File: src/rtl/step_speed_ramp_ctrl.sv
// step_speed_ramp_ctrl
//
// Sequences the motor step-clock generator. It takes speed/direction commands
// and ramps real_speed toward the commanded target. Each ramp tick changes the
// speed by ACCEL_STEP, and ticks come every RAMP_INTERVAL clocks. A direction
// reversal works in three phases: the motor decelerates to zero, waits
// DIR_HOLD clocks, and only then flips motor_dir. motor_en is high exactly
// when real_speed is nonzero, so the generator never runs enabled at zero speed.
//
// Handshake: a command transfers on a rising edge where cmd_valid && cmd_ready.
// cmd_ready is low while reset is asserted, while stop is high, and in DWELL.
// An accepted command replaces the target immediately, even mid-ramp. The FSM
// acts on the new target from the following cycle. stop forces the target to
// zero every cycle it is high, and it blocks a simultaneous command.
//
// Ports:
//   clk         chip clock, rising edge
//   rst         synchronous reset, active low
//   cmd_valid   command present
//   cmd_ready   command can be accepted this cycle
//   cmd_speed   target speed (rotations/s, unsigned, clamped to MAX_SPEED)
//   cmd_dir     target direction
//   stop        level: ramp to zero and idle
//   real_speed  speed to the step-clock generator
//   motor_dir   direction to the driver (changes only at zero speed)
//   motor_en    high iff real_speed != 0
//   at_speed    high in CRUISE
//   busy        high in ACCEL, DECEL, DWELL
//   state_dbg   current FSM state encoding (debug)
module step_speed_ramp_ctrl #(
  parameter int unsigned ACCEL_STEP    = 1,
  parameter int unsigned RAMP_INTERVAL = 20_000,
  parameter int unsigned MAX_SPEED     = 50,
  parameter int unsigned DIR_HOLD      = 20_000
) (
  input  logic        clk,
  input  logic        rst,
  input  logic        cmd_valid,
  output logic        cmd_ready,
  input  logic [31:0] cmd_speed,
  input  logic        cmd_dir,
  input  logic        stop,
  output logic [31:0] real_speed,
  output logic        motor_dir,
  output logic        motor_en,
  output logic        at_speed,
  output logic        busy,
  output logic [2:0]  state_dbg
);

  typedef enum logic [2:0] {
    S_IDLE   = 3'd0,
    S_ACCEL  = 3'd1,
    S_DECEL  = 3'd2,
    S_CRUISE = 3'd3,
    S_DWELL  = 3'd4
  } state_t;

  localparam logic [31:0] STEP    = 32'(ACCEL_STEP);
  localparam logic [31:0] RI_LAST = 32'(RAMP_INTERVAL - 1);
  localparam logic [31:0] DH_LAST = 32'(DIR_HOLD - 1);
  localparam logic [31:0] MAX     = 32'(MAX_SPEED);

  state_t      state, state_nxt;
  logic [31:0] tgt;
  logic        tgt_dir;
  logic [31:0] ramp_cnt, ramp_nxt;
  logic [31:0] dwell_cnt, dwell_nxt;
  logic [31:0] speed_nxt;
  logic        dir_nxt;

  logic        accept;
  logic        tick;
  logic [31:0] clamp;
  logic [31:0] eff;
  logic [31:0] gap_up, gap_dn;
  logic [31:0] up_val, dn_val;

  assign cmd_ready = rst && !stop && (state != S_DWELL);
  assign accept    = cmd_valid && cmd_ready;
  assign clamp     = (cmd_speed > MAX) ? MAX : cmd_speed;
  assign tick      = (ramp_cnt == RI_LAST);
  assign state_dbg = state;

  // While moving in the wrong direction the only legal target is zero.
  assign eff = ((tgt_dir != motor_dir) && (real_speed != '0)) ? '0 : tgt;

  // The gaps are only used when eff is on the matching side of real_speed.
  // The min() makes the last step a partial one, so the speed never overshoots eff.
  assign gap_up = eff - real_speed;
  assign gap_dn = real_speed - eff;
  assign up_val = real_speed + ((gap_up < STEP) ? gap_up : STEP);
  assign dn_val = real_speed - ((gap_dn < STEP) ? gap_dn : STEP);

  always_comb begin
    state_nxt = state;
    speed_nxt = real_speed;
    dir_nxt   = motor_dir;
    ramp_nxt  = '0;
    dwell_nxt = '0;
    case (state)
      S_IDLE: begin
        // The motor is at rest, so a new direction can take effect without a dwell.
        if (accept && (clamp != '0)) begin
          dir_nxt   = cmd_dir;
          state_nxt = S_ACCEL;
        end
      end
      S_ACCEL: begin
        if (eff < real_speed) begin
          state_nxt = S_DECEL;
        end else if (tick) begin
          speed_nxt = up_val;
          // A zero target reached from rest (e.g. stop right after accept)
          // goes back to IDLE rather than cruising at zero.
          if (up_val == eff) state_nxt = (eff == '0) ? S_IDLE : S_CRUISE;
        end else begin
          ramp_nxt = ramp_cnt + 32'd1;
        end
      end
      S_DECEL: begin
        if (eff > real_speed) begin
          state_nxt = S_ACCEL;
        end else if (tick) begin
          speed_nxt = dn_val;
          if (dn_val == eff) begin
            if (dn_val != '0)                              state_nxt = S_CRUISE;
            else if ((tgt_dir != motor_dir) && (tgt != '0)) state_nxt = S_DWELL;
            else                                           state_nxt = S_IDLE;
          end
        end else begin
          ramp_nxt = ramp_cnt + 32'd1;
        end
      end
      S_CRUISE: begin
        if (eff > real_speed)      state_nxt = S_ACCEL;
        else if (eff < real_speed) state_nxt = S_DECEL;
      end
      S_DWELL: begin
        if (stop) begin
          state_nxt = S_IDLE;
        end else if (dwell_cnt == DH_LAST) begin
          dir_nxt   = tgt_dir;
          state_nxt = S_ACCEL;
        end else begin
          dwell_nxt = dwell_cnt + 32'd1;
        end
      end
      default: state_nxt = S_IDLE;
    endcase
  end

  always_ff @(posedge clk) begin
    if (!rst) begin
      state      <= S_IDLE;
      tgt        <= '0;
      tgt_dir    <= 1'b0;
      ramp_cnt   <= '0;
      dwell_cnt  <= '0;
      real_speed <= '0;
      motor_dir  <= 1'b0;
      motor_en   <= 1'b0;
      at_speed   <= 1'b0;
      busy       <= 1'b0;
    end else begin
      if (stop) begin
        tgt <= '0;
      end else if (accept) begin
        tgt     <= clamp;
        tgt_dir <= cmd_dir;
      end
      state      <= state_nxt;
      ramp_cnt   <= ramp_nxt;
      dwell_cnt  <= dwell_nxt;
      real_speed <= speed_nxt;
      motor_dir  <= dir_nxt;
      motor_en   <= (speed_nxt != '0);
      at_speed   <= (state_nxt == S_CRUISE);
      busy       <= (state_nxt == S_ACCEL) || (state_nxt == S_DECEL) ||
                    (state_nxt == S_DWELL);
    end
  end

endmodule

File: config.mk
export PLATFORM = ihp-sg13g2
export DESIGN_NAME = step_speed_ramp_ctrl
export DESIGN_NICKNAME = d
export VERILOG_FILES = /design/src/rtl/step_speed_ramp_ctrl.sv
export SDC_FILE = /design/constraint.sdc
export NUM_CORES = 1
export LEC_CHECK = 0
export ABC_AREA = 1
export BUFFER_PORTS_ARGS = -buffer_cell sg13g2_buf_2
export CORE_ASPECT_RATIO = 0.6
export CORE_MARGIN = 25
export CORE_UTILIZATION = 52
export DETAILED_ROUTE_END_ITERATION = 8
export PLACE_DENSITY_LB_ADDON = 0.2
export SLEW_MARGIN = 20
export SYNTH_ARGS = -nofsm -noshare
export SYNTH_HDL_FRONTEND = slang
export SYNTH_SLANG_ARGS = --single-unit
File: constraint.sdc
create_clock -name clk -period 5.2 [get_ports clk]
set_input_delay 1.04 -clock clk [delete_from_list [all_inputs] [get_ports clk]]
set_output_delay 1.04 -clock clk [all_outputs]
set_load 0.01 [all_outputs]
File: ihp-sg13g2_excerpts/config.mk
# Some lines of ihp-sg13g2/config.mk
# A value set with ?= is a default, which the design's own settings replace.
export DONT_USE_CELLS += \
sg13g2_lgcp_1 \
sg13g2_sighold \
sg13g2_slgcp_1 \
sg13g2_dfrbp_2
export IO_PLACER_V ?= Metal2
export IO_PLACER_H ?= Metal3
export CORE_MARGIN ?= 17.5
export PLACE_DENSITY ?= 0.65
export MIN_ROUTING_LAYER    ?= Metal2
export MAX_ROUTING_LAYER    ?= Metal5
File: ihp-sg13g2_excerpts/tech.lef
# Some lines of ihp-sg13g2/lef/sg13g2_tech.lef
LAYER Metal1
  TYPE ROUTING ;
  DIRECTION HORIZONTAL ;
  PITCH 0.42 ;
  WIDTH 0.16 ;
END Metal1
LAYER Metal2
  TYPE ROUTING ;
  DIRECTION VERTICAL ;
  PITCH 0.48 ;
  WIDTH 0.20 ;
END Metal2
LAYER Metal3
  TYPE ROUTING ;
  DIRECTION HORIZONTAL ;
  PITCH 0.42 ;
  WIDTH 0.20 ;
END Metal3
LAYER Metal4
  TYPE ROUTING ;
  DIRECTION VERTICAL ;
  PITCH 0.48 ;
  WIDTH 0.20 ;
END Metal4
LAYER Metal5
  TYPE ROUTING ;
  DIRECTION HORIZONTAL ;
  PITCH 0.42 ;
  WIDTH 0.20 ;
END Metal5
# Some lines of ihp-sg13g2/lef/sg13g2_stdcell.lef
SITE CoreSite
  CLASS CORE ;
  SIZE 0.48 BY 3.78 ;
END CoreSite
File: ihp-sg13g2_excerpts/setRC.tcl
# Some lines of ihp-sg13g2/setRC.tcl
# Resistance in kohm and capacitance in pF, per um of wire. Final timing uses extracted values instead.
set_layer_rc -layer Metal2 -resistance 2.53519E-03 -capacitance 1.69121E-04
set_layer_rc -layer Metal3 -resistance 1.54329E-03 -capacitance 1.82832E-04
set_layer_rc -layer Metal4 -resistance 6.31424E-04 -capacitance 1.66454E-04
set_layer_rc -layer Metal5 -resistance 6.84051E-04 -capacitance 8.57431E-05
set_wire_rc -signal -resistance 2.07259E-03 -capacitance 1.73072E-04
set_wire_rc -clock -resistance 2.48603E-03 -capacitance 1.44812E-04
File: ihp-sg13g2_excerpts/cells.lib
/* Excerpt of the cell library that the flow read, with its values unchanged. Cells: for some kinds
   of gate, the type with the most instances after synthesis of the first run. It also covers part
   of the worst setup path after layout of the first run. Delay tables are given for some arcs of
   that path, cut to the rows and columns near its slews and loads. The other tables are samples,
   cut to their first index points. Everything else is left out. */
/* ihp-sg13g2/lib/sg13g2_stdcell_typ_1p20V_25C.lib */
library (sg13g2_stdcell_typ_1p20V_25C) {
  delay_model : table_lookup;
  capacitive_load_unit (1,pf);
  leakage_power_unit : "1pW";
  time_unit : "1ns";
  voltage_unit : "1V";
  input_threshold_pct_fall : 50;
  input_threshold_pct_rise : 50;
  nom_temperature : 25;
  nom_voltage : 1.2;
  output_threshold_pct_fall : 50;
  output_threshold_pct_rise : 50;
  slew_lower_threshold_pct_fall : 20;
  slew_lower_threshold_pct_rise : 20;
  slew_upper_threshold_pct_fall : 80;
  slew_upper_threshold_pct_rise : 80;
  operating_conditions (sg13g2_stdcell_typ_1p20V_25C) {
    process : 1;
    temperature : 25;
    voltage : 1.2;
  }
  power_lut_template (POWER_7x7ds1) {
    variable_1 : input_transition_time;
    variable_2 : total_output_net_capacitance;
  }
  lu_table_template (TIMING_DELAY_7x7ds1) {
    variable_1 : input_net_transition;
    variable_2 : total_output_net_capacitance;
  }
  power_lut_template (passive_POWER_7x1ds1) {
    variable_1 : input_transition_time;
  }
  cell (sg13g2_a21oi_1) {
    area : 9.072;
    cell_leakage_power : 114.477;
    pin (Y) {
      direction : "output";
      function : "!((A1*A2)+B1)";
      timing () {
        related_pin : "A1";
        timing_sense : negative_unate;
        timing_type : combinational;
        cell_rise (TIMING_DELAY_7x7ds1) {
          index_1 ("0.0186, 0.0966");
          index_2 ("0.001, 0.0234, 0.039");
          values ( \
            "0.0469102, 0.178703, 0.268736", \
            "0.0726478, 0.211162, 0.301619" \
          );
        }
      }
    }
    pin (A1) {
      direction : "input";
      capacitance : 0.00301392;
    }
    pin (A2) {
      direction : "input";
      capacitance : 0.00304949;
    }
    pin (B1) {
      direction : "input";
      capacitance : 0.00287829;
    }
  }
  cell (sg13g2_buf_1) {
    area : 7.2576;
    pin (X) {
      direction : "output";
      function : "A";
      timing () {
        related_pin : "A";
        timing_sense : positive_unate;
        timing_type : combinational;
        cell_rise (TIMING_DELAY_7x7ds1) {
          index_1 ("0.0186, 0.0966, 0.174");
          index_2 ("0.0234, 0.039");
          values ( \
            "0.115315, 0.158891", \
            "0.149228, 0.192875", \
            "0.170779, 0.214343" \
          );
        }
      }
    }
    pin (A) {
      direction : "input";
      capacitance : 0.00226339;
    }
  }
  cell (sg13g2_dfrbpq_1) {
    area : 48.9888;
    cell_leakage_power : 510.516;
    pin (Q) {
      direction : "output";
      function : "IQ";
      timing () {
        related_pin : "CLK";
        timing_sense : non_unate;
        timing_type : rising_edge;
        cell_rise (TIMING_DELAY_7x7ds1) {
          index_1 ("0.0186, 0.0966");
          index_2 ("0.039, 0.0648");
          values ( \
            "0.264872, 0.336742", \
            "0.303134, 0.374646" \
          );
        }
      }
    }
    pin (CLK) {
      direction : "input";
      capacitance : 0.00276968;
      internal_power () {
        rise_power (passive_POWER_7x1ds1) {
          index_1 ("0.0186, 0.0966, 0.174");
          values ( \
            "0.0110468, 0.0106605, 0.0106869" \
          );
        }
      }
    }
    pin (D) {
      direction : "input";
      capacitance : 0.00141962;
    }
    pin (RESET_B) {
      direction : "input";
      capacitance : 0.00508666;
    }
    ff (IQ,IQN) {
      clear : "RESET_B'";
      clocked_on : "CLK";
      next_state : "D";
    }
  }
  cell (sg13g2_inv_1) {
    area : 5.4432;
    cell_leakage_power : 63.0032;
    pin (Y) {
      direction : "output";
      function : "!(A)";
      timing () {
        related_pin : "A";
        timing_sense : negative_unate;
        timing_type : combinational;
        cell_fall (TIMING_DELAY_7x7ds1) {
          index_1 ("0.0186, 0.0966, 0.174, 0.3294");
          index_2 ("0.001, 0.0234, 0.039");
          values ( \
            "0.0198838, 0.0721482, 0.106608", \
            "0.0396842, 0.11785, 0.155482", \
            "0.0504068, 0.151895, 0.196172", \
            "0.0639681, 0.20284, 0.259958" \
          );
        }
      }
    }
    pin (A) {
      direction : "input";
      capacitance : 0.00286745;
    }
  }
  cell (sg13g2_nand2_1) {
    area : 7.2576;
    cell_leakage_power : 81.2456;
    pin (Y) {
      direction : "output";
      function : "!(A*B)";
    }
    pin (A) {
      direction : "input";
      capacitance : 0.00288593;
    }
    pin (B) {
      direction : "input";
      capacitance : 0.00297812;
    }
  }
  cell (sg13g2_nand2_2) {
    area : 10.8864;
    pin (Y) {
      direction : "output";
      function : "!(A*B)";
      timing () {
        related_pin : "A";
        timing_sense : negative_unate;
        timing_type : combinational;
        cell_fall (TIMING_DELAY_7x7ds1) {
          index_1 ("0.0186, 0.0966");
          index_2 ("0.001, 0.0468, 0.078");
          values ( \
            "0.027759, 0.128487, 0.194985", \
            "0.0486642, 0.169885, 0.237191" \
          );
        }
      }
    }
    pin (A) {
      direction : "input";
      capacitance : 0.00559162;
    }
    pin (B) {
      direction : "input";
      capacitance : 0.00571313;
    }
  }
  cell (sg13g2_nand3_1) {
    area : 9.072;
    pin (Y) {
      direction : "output";
      function : "!(A*B*C)";
      timing () {
        related_pin : "C";
        timing_sense : negative_unate;
        timing_type : combinational;
        cell_fall (TIMING_DELAY_7x7ds1) {
          index_1 ("0.0186, 0.0966, 0.174, 0.3294");
          index_2 ("0.001, 0.0234");
          values ( \
            "0.0571511, 0.192513", \
            "0.0828929, 0.223763", \
            "0.099889, 0.250183", \
            "0.123249, 0.295429" \
          );
        }
      }
    }
    pin (A) {
      direction : "input";
      capacitance : 0.00287977;
    }
    pin (B) {
      direction : "input";
      capacitance : 0.00300949;
    }
    pin (C) {
      direction : "input";
      capacitance : 0.00297917;
    }
  }
  cell (sg13g2_nor2_1) {
    area : 7.2576;
    cell_leakage_power : 82.9235;
    pin (Y) {
      direction : "output";
      function : "!(A+B)";
      internal_power () {
        related_pin : "B";
        rise_power (POWER_7x7ds1) {
          index_1 ("0.0186, 0.0966, 0.174");
          index_2 ("0.001, 0.0234");
          values ( \
            "0.00214703, 0.00254861", \
            "0.00206685, 0.00230515", \
            "0.00221496, 0.00228389" \
          );
        }
      }
    }
    pin (A) {
      direction : "input";
      capacitance : 0.00304068;
    }
    pin (B) {
      direction : "input";
      capacitance : 0.00291906;
    }
  }
  cell (sg13g2_nor2b_1) {
    area : 9.072;
    pin (Y) {
      direction : "output";
      function : "!(A+!B_N)";
      timing () {
        related_pin : "B_N";
        timing_sense : positive_unate;
        timing_type : combinational;
        cell_fall (TIMING_DELAY_7x7ds1) {
          index_1 ("0.0186, 0.0966, 0.174");
          index_2 ("0.001, 0.0234");
          values ( \
            "0.0589287, 0.112919", \
            "0.0923238, 0.147495", \
            "0.113054, 0.169206" \
          );
        }
      }
    }
    pin (A) {
      direction : "input";
      capacitance : 0.00292348;
    }
    pin (B_N) {
      direction : "input";
      capacitance : 0.00226593;
    }
  }
}
# Use of the excerpt's cells after synthesis of the first run
# cell_type n area_um2
set synth_cells_by_type {}
lappend synth_cells_by_type {nor2_1 182 1320.9}
lappend synth_cells_by_type {nand2_1 143 1037.8}
lappend synth_cells_by_type {inv_1 130 707.6}
lappend synth_cells_by_type {dfrbpq_1 110 5388.8}
lappend synth_cells_by_type {nand3_1 57 517.1}
lappend synth_cells_by_type {a21oi_1 46 417.3}
lappend synth_cells_by_type {nand2_2 26 283.0}
lappend synth_cells_by_type {buf_1 14 101.6}
lappend synth_cells_by_type {nor2b_1 10 90.7}
lappend synth_cells_by_type {{other types (26)} 304 3400.0}
lappend synth_cells_by_type {{all cells} 1022 13264.9}

# Worst setup path after layout of the first run, arc by arc
# Loads are pin plus wire capacitance. Wire resistance can move a delay away from a plain table lookup.
dict set report layout_launch {
  path_kind {register to register}
  launch_clk_at_ns 0.2972
}
# cell_type pins edge_in_out input_wire_delay_ns in_slew_ns fanout output_load_pF arc_delay_ns out_arrival_ns
set layout_arcs {}
lappend layout_arcs {dfrbpq_1 {CLK -> Q} {rise -> rise} 0.0000 0.0290 8 0.0573 0.3193 0.6165}
lappend layout_arcs {nor2_1 {A -> Y} {rise -> fall} 0.0031 0.2366 1 0.0033 0.0856 0.7052}
lappend layout_arcs {nand2_1 {B -> Y} {fall -> rise} 0.0000 0.0578 1 0.0038 0.0485 0.7537}
lappend layout_arcs {nor2_1 {B -> Y} {rise -> fall} 0.0000 0.0359 1 0.0047 0.0362 0.7898}
lappend layout_arcs {nand2_1 {B -> Y} {fall -> rise} 0.0000 0.0304 1 0.0069 0.0479 0.8378}
lappend layout_arcs {nor2_2 {B -> Y} {rise -> fall} 0.0001 0.0419 1 0.0076 0.0354 0.8733}
lappend layout_arcs {nor2b_2 {A -> Y} {fall -> rise} 0.0001 0.0238 4 0.0184 0.0842 0.9576}
lappend layout_arcs {buf_1 {A -> X} {rise -> rise} 0.0002 0.0921 7 0.0352 0.1801 1.1379}
lappend layout_arcs {inv_1 {A -> Y} {rise -> fall} 0.0002 0.1489 2 0.0126 0.0956 1.2337}
lappend layout_arcs {a21oi_1 {A1 -> Y} {fall -> rise} 0.0001 0.0703 2 0.0126 0.1341 1.3679}
lappend layout_arcs {nor2_1 {B -> Y} {rise -> fall} 0.0002 0.1382 3 0.0128 0.0962 1.4642}
lappend layout_arcs {nor2b_1 {B_N -> Y} {fall -> fall} 0.0001 0.0693 1 0.0066 0.0943 1.5587}
lappend layout_arcs {{[6 not listed]} n/a n/a n/a n/a n/a n/a n/a n/a}
lappend layout_arcs {nor3_1 {C -> Y} {fall -> rise} 0.0002 0.2632 3 0.0157 0.2671 2.9523}
lappend layout_arcs {nor2_1 {B -> Y} {rise -> fall} 0.0002 0.2534 1 0.0035 0.0752 3.0277}
lappend layout_arcs {nor2_1 {A -> Y} {fall -> rise} 0.0000 0.0559 1 0.0042 0.0728 3.1005}
lappend layout_arcs {nand2_1 {B -> Y} {rise -> fall} 0.0000 0.0770 1 0.0044 0.0689 3.1694}
lappend layout_arcs {nor2_1 {B -> Y} {fall -> rise} 0.0001 0.0418 3 0.0129 0.1147 3.2842}
lappend layout_arcs {nand3_1 {C -> Y} {rise -> fall} 0.0002 0.1231 1 0.0052 0.1157 3.4001}
lappend layout_arcs {nand2_1 {A -> Y} {fall -> rise} 0.0001 0.1056 1 0.0084 0.0743 3.4745}
lappend layout_arcs {nand2_2 {A -> Y} {rise -> fall} 0.0001 0.0580 2 0.0083 0.0559 3.5305}
lappend layout_arcs {nand2_1 {A -> Y} {fall -> rise} 0.0001 0.0433 2 0.0084 0.0529 3.5835}
lappend layout_arcs {nand2_1 {B -> Y} {rise -> fall} 0.0001 0.0537 1 0.0034 0.0566 3.6402}
lappend layout_arcs {nand2_1 {A -> Y} {fall -> rise} 0.0000 0.0370 1 0.0035 0.0355 3.6757}
lappend layout_arcs {nand2_1 {A -> Y} {rise -> fall} 0.0000 0.0355 1 0.0023 0.0406 3.7164}
dict set report layout_capture {
  t_arrival_ns 3.7164
  required_ns 5.3846
  slack_ns 1.6682
}

==> impl_metrics.ini, run 1 <==
[cells_and_area]
nets = 1248
antenna_cells = 0
syn_to_final_growth_pct = 14.25
final_area_sq_um = 15160
drive_gt1_frac = 0.1420
fillers = 1425
final_cells = 1211

[clock_tree]
cts_root_buf = buf_8
cts.clk_slew.worst_paths_ns = 0.03
clock_latency_ns = 0.30
cts.repair.resized = 0
cts_buffers = 17
cts_tree = done
ctsHoldBuffers = 0
post_cts.repair.setup_buffers = 0
h-tree-depth = 4
clock-sinks = 110
cts_max_path_buffers = 2

[synthesis]
synth.area.top_cells = dfrbpq_1 (41%), nor2_1 (10%), nand2_1 (7.8%), nor3_1 (6.0%), inv_1 (5.3%)
synth.top_cells.by_count = nor2_1 (182), nand2_1 (143), inv_1 (130)
syn_area_sq_um = 13270
ys_warn_count = 1
syn_inst = 1022
synth.most_common_cell = nor2_1
synth-seq-area-share = 0.4062
synth_flop_cell = dfrbpq_1
syn_area_per_cell_sq_um = 12.98
synth_top_area_cell = dfrbpq_1
ys_ff_latch = 110
synth_cell_types = 35
synth_top_area_share = 0.4062

[sta]
fanout_violations = 1
finalCritPeriodShare = 0.6792
worstMarginPinSlew_ns = 0.7551
relSlewSlack = 0.6989
fin_ws_ns = 1.668
hold_ws_ns = 0.2667
fin_skew_ns = 0.01114
rsz0062_at_grt = false
fin_crit_ns = 3.532
hold_viol_final = 0
setup_viol = 0
fmax_mhz = 283.1
slew_violations = 0
setup_tns_ns = 0

[flow_run]
max_cap_viol_count = 0

[die]
num_rows = 32
pin_count = 77
taps = 0
dieArea_sq_um = 44500
initial_core_util = 0.5338
core_sq_um = 24850
die_width_microns = 256.2
fp.dieH_microns = 173.7

[critical_path]
crit_slowest_cell = dfrbpq_1
critPathMaxFanout = 8
critPathLaunchType = flip-flop
cp.arrival_ns = 3.72
endpoint_kind = flip-flop
max_stage_delay_ns = 0.32
crit_top_cell = nand2_1
critPathKind = reg -> reg
cp_data_required_time_ns = 5.38

[detailed_routing]
dr_wl_metal4_microns = 648
wl_metal2_mm = 11.89
firstDrtPassIters = 4
drc = 0
top_layer = Metal5
via_per_inst = 5.803
wl_metal3_mm = 16.52
wl_mm = 29.61
ant_nets = 0
drtIter0Drc = 341
vias = 7028
wl_per_cell_microns = 24.45

[placed_design]
io_buffer_count = 76
place_inst = 1192
pre_cts_ws_ns = 1.779
gp_congestion = 0.5978
dpl_cell_area_sq_um = 14400
dp_hpwl_mm = 24.26

[grt]
grt_pass1_vias = 7418
track_usage = 0.08852
grt_pass1_wl_mm = 46.21
antenna_found_initial = 0
grt_max_degree = 17
overflow = 0

[run_status]
violations = max-fanout violations
outcome = complete, but fails checks

[min_path]
min_path_type = reg -> reg

[power_and_ir_drop]
ir_worst_vdd_v = 0.002567
leakagePower_uw = 0.6607
p_per_area_nw_per_um2 = 127.7
-- cells in the final DEF (no fill, tap or decap), types with 9 or more instances in the layout --
master | netlist | routed
buf_2 | 2 | 76
nor2_1 | 182 | 182
nor3_2 | 9 | 9
nand2_2 | 26 | 26
nor3_1 | 88 | 88
xnor2_1 | 18 | 18
and2_1 | 12 | 12
nor4_1 | 30 | 30
tiehi | 1 | 110
a21oi_1 | 46 | 46
nand2_1 | 143 | 143
nor2b_1 | 10 | 10
dfrbpq_1 | 110 | 110
nor2_2 | 23 | 23
nand4_1 | 20 | 20
nor2b_2 | 11 | 11
buf_16 | 1 | 16
o21ai_1 | 28 | 28
nand3_1 | 57 | 57
inv_1 | 130 | 132
buf_1 | 14 | 22
-- power by group --
part           switching, uW  internal, uW  total (uW)
Sequential              1.04          1150        1150
Combinational           50.0          23.7        73.8
Clock                    250           462         713
-- flip-flops by register name, indices dropped and copies added (netlist names), 3 cells and up --
name and cells:
state_dbg 3, dwell_cnt 32, real_speed 32, tgt 6, ramp_cnt 32
-- metrics by stage --
stage          utilization  total power, uW
2_1_floorplan            -             1207
3_3_place_gp        0.5793             1229
3_5_place_dp        0.5793             1229
4_1_cts             0.6099             1945
5_1_grt             0.6099             1986
6_report            0.6099             1935
-- area by class of cell --
cell class / count / area [sq um] / share of cell area
Multi-Input combinational cell: 736 / 6586 / 0.4346
Sequential cell: 110 / 5389 / 0.3556
Timing Repair Buffer: 98 / 849.1 / 0.05603
Tie cell: 110 / 798.3 / 0.05268
Inverter: 138 / 772.9 / 0.05100
Clock buffer: 17 / 749.3 / 0.04944
Clock inverter: 2 / 10.89 / 0.0007183
-- path summary, 6_finish.rpt --
| check | startpoint | to | slack, ns | cells after the start |
|---|---|---|---|---|
| min | dwell_cnt[0]$_SDFF_PP0_ | dwell_cnt[0]$_SDFF_PP0_ | 0.27 | 1 |
| max reg2reg | real_speed[7]$_SDFF_PN0_ | busy$_SDFF_PN0_ | 1.67 | 29 |
| max | real_speed[7]$_SDFF_PN0_ | busy$_SDFF_PN0_ | 1.67 | 29 |
| min reg2reg | dwell_cnt[0]$_SDFF_PP0_ | dwell_cnt[0]$_SDFF_PP0_ | 0.27 | 1 |
-- routing by layer --
layer,vias up,GRT usage
Metal1,3662,-
Metal2,3154,0.1610
Metal3,173,0.1837
Metal4,39,0.0007736
Metal5,-,0.004344
-- worst max-delay path, delay by kind of cell, from the launching register on --
kind	cells	cell delay, ns
compound gates	1	0.13
buf+inv	2	0.28
flops	1	0.32
simple gates	26	2.70
-- cell families (layout without fill, tap and decap cells) --
kind of cell,after synthesis,in the layout,synth area share
compound gates,87,87,0.06277
flops,110,110,0.4062
mux,1,1,0.001368
buf+inv,175,255,0.09670
xor+xnor,21,21,0.02298
other cells,1,110,0.0005471
simple gates,627,627,0.4094
(Power assumes the default switching activity.)
==> run 2: changes to the inputs <==
clock period = 3.7 ns   (was 5.2 ns; I/O delays follow)
==> impl_metrics.ini, run 2 (synthesis results as in run 1) <==
[run_status]
outcome = complete, but fails checks
violations = max-fanout violations

[sta]
slew_violations = 0
setup_viol = 0
hold_viol_final = 0
finalCritPeriodShare = 0.9425
fin_ws_ns = 0.2127
relSlewSlack = 0.7999
fin_crit_ns = 3.487
worstMarginPinSlew_ns = 0.5018
fmax_mhz = 286.8
setup_tns_ns = 0
fin_skew_ns = 0.005169
fanout_violations = 1

[cells_and_area]
antenna_cells = 0
fillers = 1361
reg_top3 = dwell_cnt x32, ramp_cnt x32, real_speed x32
drive_gt1_frac = 0.1429
mostFrequentLayoutCells = nor2_1 (181), nand2_1 (143), inv_1 (132), dfrbpq_1 (110), tiehi (110)
nets = 1269
syn_to_final_growth_pct = 15.55
layout_commonest_cell = nor2_1

[flow_run]
max_cap_viol_count = 0

[critical_path]
crit_slowest_cell = nand3_1
max_stage_delay_ns = 0.22
crit_top_cell = nand2_1
critPathKind = reg -> reg
critPathLaunchType = flip-flop
r2r_cells = 30
critPathMaxFanout = 8
endpoint_kind = flip-flop
cp.arrival_ns = 3.66
cp_data_required_time_ns = 3.88

[power_and_ir_drop]
p_clk_frac = 0.365
comb_power_share = 0.039
ir_worst_vdd_v = 0.003171
p_per_area_nw_per_um2 = 176.7
leakagePower_uw = 0.6650
swShare = 0.1520
seq_power_share = 0.596
power.switching_uw = 411.6
internal_power_uw = 2296

[grt]
antenna_found_initial = 0
track_usage = 0.08944
grt_max_degree = 17
overflow = 0
grt_pass1_vias = 7321
grt_pass1_wl_mm = 46.38

[detailed_routing]
vias = 6985
wl_per_cell_microns = 24.38
drc = 0
via_per_inst = 5.670
firstDrtPassIters = 5
ant_nets = 0
wl_mm = 30.04
drtIter0Drc = 331

[die]
pin_count = 77
num_rows = 32
die_width_microns = 256.2
core_sq_um = 24850
fp.dieH_microns = 173.7
initial_core_util = 0.5338
dieArea_sq_um = 44500
taps = 0

[clock_tree]
h-tree-depth = 4
clock_latency_ns = 0.30
cts.clk_slew.worst_paths_ns = 0.03
cts_tree = done
clock-sinks = 110
cts_buffers = 17
cts_root_buf = buf_8
cts_max_path_buffers = 2

[placed_design]
pre_cts_ws_ns = 0.3643
gp_congestion = 0.5924
dp_hpwl_mm = 25.16
io_buffer_count = 76

[min_path]
min_path_type = reg -> reg
hold_depth = 1
run 2: per-stage QoR:
step | std cells | power [uW] | hold slack [ns] | instance area [sq um] | util
CTS | 1230 | 2719 | 0.2673 | 15290 | 0.6154
detailed placement | 1211 | 1728 | 0.2581 | 14530 | 0.5848
global placement | 1211 | 1728 | 0.2585 | 14530 | 0.5848
finish | 1232 | 2708 | 0.2635 | 15330 | 0.6168
floorplan | 1131 | 1696 | 0.2452 | 14060 | -
global route | 1232 | 2778 | 0.2906 | 15330 | 0.6168
run 2: layer usage:
metal   track usage  wire length, microns  part of all wire
Metal2       0.1601                 11790              0.39
Metal4     0.001160                   799             0.027
Metal3       0.1880                 16990              0.57
Metal5     0.003646                   457             0.015
run 2: layout make-up:
class	count	area [sq um]	share of cell area
multi-input combinational	736	6604	0.4309
inverter	138	772.9	0.05043
clock inverter	2	10.89	0.0007102
tie	110	798.3	0.05208
timing repair buffer	119	1003	0.06546
sequential	110	5389	0.3516
clock buffer	17	749.3	0.04889
run 2: worst max-delay path: cells and delay by family (launching register included):
kind / cells / cell delay, ns
and+or+nand+nor: 28 / 2.89
xor gates and xnor gates: 1 / 0.12
buffers and inverters: 1 / 0.18
DFF: 1 / 0.18
run 2: power by group through the flow:
stage / combinational (uW) / clock [uW] / sequential, uW
floorplan: 67.1 / 0 / 1630
detailed placement: 98.7 / 0 / 1630
finish: 106 / 988 / 1610
CTS: 99.1 / 1010 / 1610
global route: 116 / 1050 / 1610
global placement: 99.0 / 0 / 1630
run 2: final timing paths:
kind              slack, ns                     start                 endpoint
setup / recovery       0.21  real_speed[3]$_SDFF_PN0_          busy$_SDFF_PN0_
hold / removal         0.26   dwell_cnt[0]$_SDFF_PP0_  dwell_cnt[0]$_SDFF_PP0_
setup reg to reg       0.21  real_speed[3]$_SDFF_PN0_          busy$_SDFF_PN0_
hold reg to reg        0.26   dwell_cnt[0]$_SDFF_PP0_  dwell_cnt[0]$_SDFF_PP0_
run 2: timing repair:
| item | in CTS | in global routing |
|---|---|---|
| endpoints found under the setup margin | 0 | 3 |
| setup buffers | 0 | 2 |
| hold buffers | 0 | 0 |
| resized for setup | 0 | 4 |
==> run 3: changes to the inputs <==
BUFFER_PORTS_ARGS = unset   (was -buffer_cell sg13g2_buf_2)
DONT_BUFFER_PORTS = 1   (was unset)
SKIP_CTS_REPAIR_TIMING = 1   (was unset)
==> impl_metrics.ini, run 3 (synthesis results as in run 1) <==
[run_status]
outcome = complete, but fails checks
violations = max-fanout violations

[critical_path]
crit_path_end = motor_en$_SDFF_PN0_
cp_num_buf_inv = 2
path_depth = 28
reg2reg_to = motor_en$_SDFF_PN0_
r2r_cells = 28
cp_data_required_time_ns = 3.87
critPathLaunchType = flip-flop
critPathKind = reg -> reg
crit_slowest_cell = dfrbpq_1
cp.arrival_ns = 3.66
r2r_slack_ns = 0.21
cp_top_family = simple AND/OR/NAND/NOR gates
crit_top_cell = nor2_1
critPathMaxFanout = 8
reg2reg_from = real_speed[26]$_SDFF_PN0_
max_stage_delay_ns = 0.24
crit_start = real_speed[26]$_SDFF_PN0_
endpoint_kind = flip-flop

[placed_design]
place_inst = 1141
gp_congestion = 0.6215
io_buffer_count = 0
pre_cts_ws_ns = 0.2340
dp_hpwl_mm = 25.02

[die]
fp.dieH_microns = 173.7
taps = 0
pin_count = 77
die_width_microns = 256.2
num_rows = 32
core_sq_um = 24850
initial_core_util = 0.5338
dieArea_sq_um = 44500

[clock_tree]
cts_tree = done
cts.clk_slew.worst_paths_ns = 0.03
cts_root_buf = buf_8
clock_latency_ns = 0.31
h-tree-depth = 4
cts_buffers = 17
clock-sinks = 110
cts_max_path_buffers = 2

[power_and_ir_drop]
leakagePower_uw = 0.6838
swShare = 0.1547
power_uw = 2704
ir_worst_vdd_v = 0.003407
p_clk_frac = 0.370
internal_power_uw = 2285
p_per_area_nw_per_um2 = 183.9
power.switching_uw = 418.4
seq_power_share = 0.597
comb_power_share = 0.033

[grt]
overflow = 0
antenna_found_initial = 0
track_usage = 0.08970
grt_pass1_vias = 7157
grt_max_degree = 17
grt_pass1_wl_mm = 46.41

[cells_and_area]
fillers = 1416
multiInputGateArea_sq_um = 6623
reg_top3 = dwell_cnt x32, ramp_cnt x32, real_speed x32
antenna_cells = 0
syn_to_final_growth_pct = 10.81
regArea_sq_um = 5389
mostFrequentLayoutCells = nor2_1 (181), nand2_1 (142), inv_1 (132), dfrbpq_1 (110), tiehi (110)
nets = 1199
layout_commonest_cell = nor2_1
final_cells = 1162
drive_gt1_frac = 0.08778

[min_path]
min_path_type = reg -> reg

[detailed_routing]
dr_wl_metal4_microns = 605
vias = 6823
via_per_inst = 5.872
wl_mm = 30.06
wl_per_cell_microns = 25.87
drtIter0Drc = 352
firstDrtPassIters = 5
wl_metal3_mm = 17.48
drc = 0
wl_metal2_mm = 11.59
ant_nets = 0

[sta]
rsz0062_at_grt = false
fin_crit_ns = 3.485
hold_viol_final = 0
relSlewSlack = 0.8105
hold_ws_ns = 0.2675
finalCritPeriodShare = 0.9419
fmax_mhz = 286.9
setup_viol = 0
fin_skew_ns = 0.01411
fanout_violations = 1
fin_ws_ns = 0.2149
worstMarginPinSlew_ns = 0.4751
setup_tns_ns = 0
slew_violations = 0

[flow_run]
max_cap_viol_count = 0
==> run 3: cell count changes in the layout (fill, tap and decap cells not counted), sizes merged <==
cell	delta
buf	-70
==> run 3: through the flow <==
stage / util / instance area [sq um]
floorplan: - / 14060
global placement: 0.5588 / 13890
detailed placement: 0.5588 / 13890
CTS: 0.5894 / 14650
global route: 0.5915 / 14700
finish: 0.5915 / 14700
==> run 3: worst min path at each step <==
stage | slack [ns] | depth (start not counted) | to | from
3_5_place_dp | 0.26 | 1 | dwell_cnt[0]$_SDFF_PP0_ | dwell_cnt[0]$_SDFF_PP0_
3_3_place_gp | 0.26 | 1 | dwell_cnt[0]$_SDFF_PP0_ | dwell_cnt[0]$_SDFF_PP0_
4_1_cts | 0.27 | 1 | dwell_cnt[0]$_SDFF_PP0_ | dwell_cnt[0]$_SDFF_PP0_
2_1_floorplan | 0.25 | 1 | dwell_cnt[0]$_SDFF_PP0_ | dwell_cnt[0]$_SDFF_PP0_
6_report | 0.27 | 1 | dwell_cnt[0]$_SDFF_PP0_ | dwell_cnt[0]$_SDFF_PP0_
5_1_grt | 0.29 | 1 | dwell_cnt[0]$_SDFF_PP0_ | dwell_cnt[0]$_SDFF_PP0_
==> run 3: power by group through the flow <==
stage | sequential [uW] | clock [uW] | combinational (uW)
after floorplan | 1630 | 0 | 67.1
after global placement | 1630 | 0 | 80.7
after detailed placement | 1630 | 0 | 81.1
after CTS | 1610 | 1020 | 81.6
after global routing | 1610 | 1060 | 96.9
final | 1610 | 1000 | 88.0
==> run 3: routing by layer <==
layer / share of wire / vias up / track usage
Metal4: 0.020 / 18 / 0.0009670
Metal2: 0.39 / 3091 / 0.1570
Metal1: - / 3564 / -
Metal3: 0.58 / 150 / 0.1921
Metal5: 0.013 / - / 0.003103
==> run 3: layout make-up <==
type	count	area share
Inverter	138	0.05259
Clock inverter	2	0.0007406
Sequential cell	110	0.3666
Clock buffer	17	0.05098
Tie cell	110	0.05431
Timing Repair Buffer	49	0.02419
Multi-Input combinational cell	736	0.4506
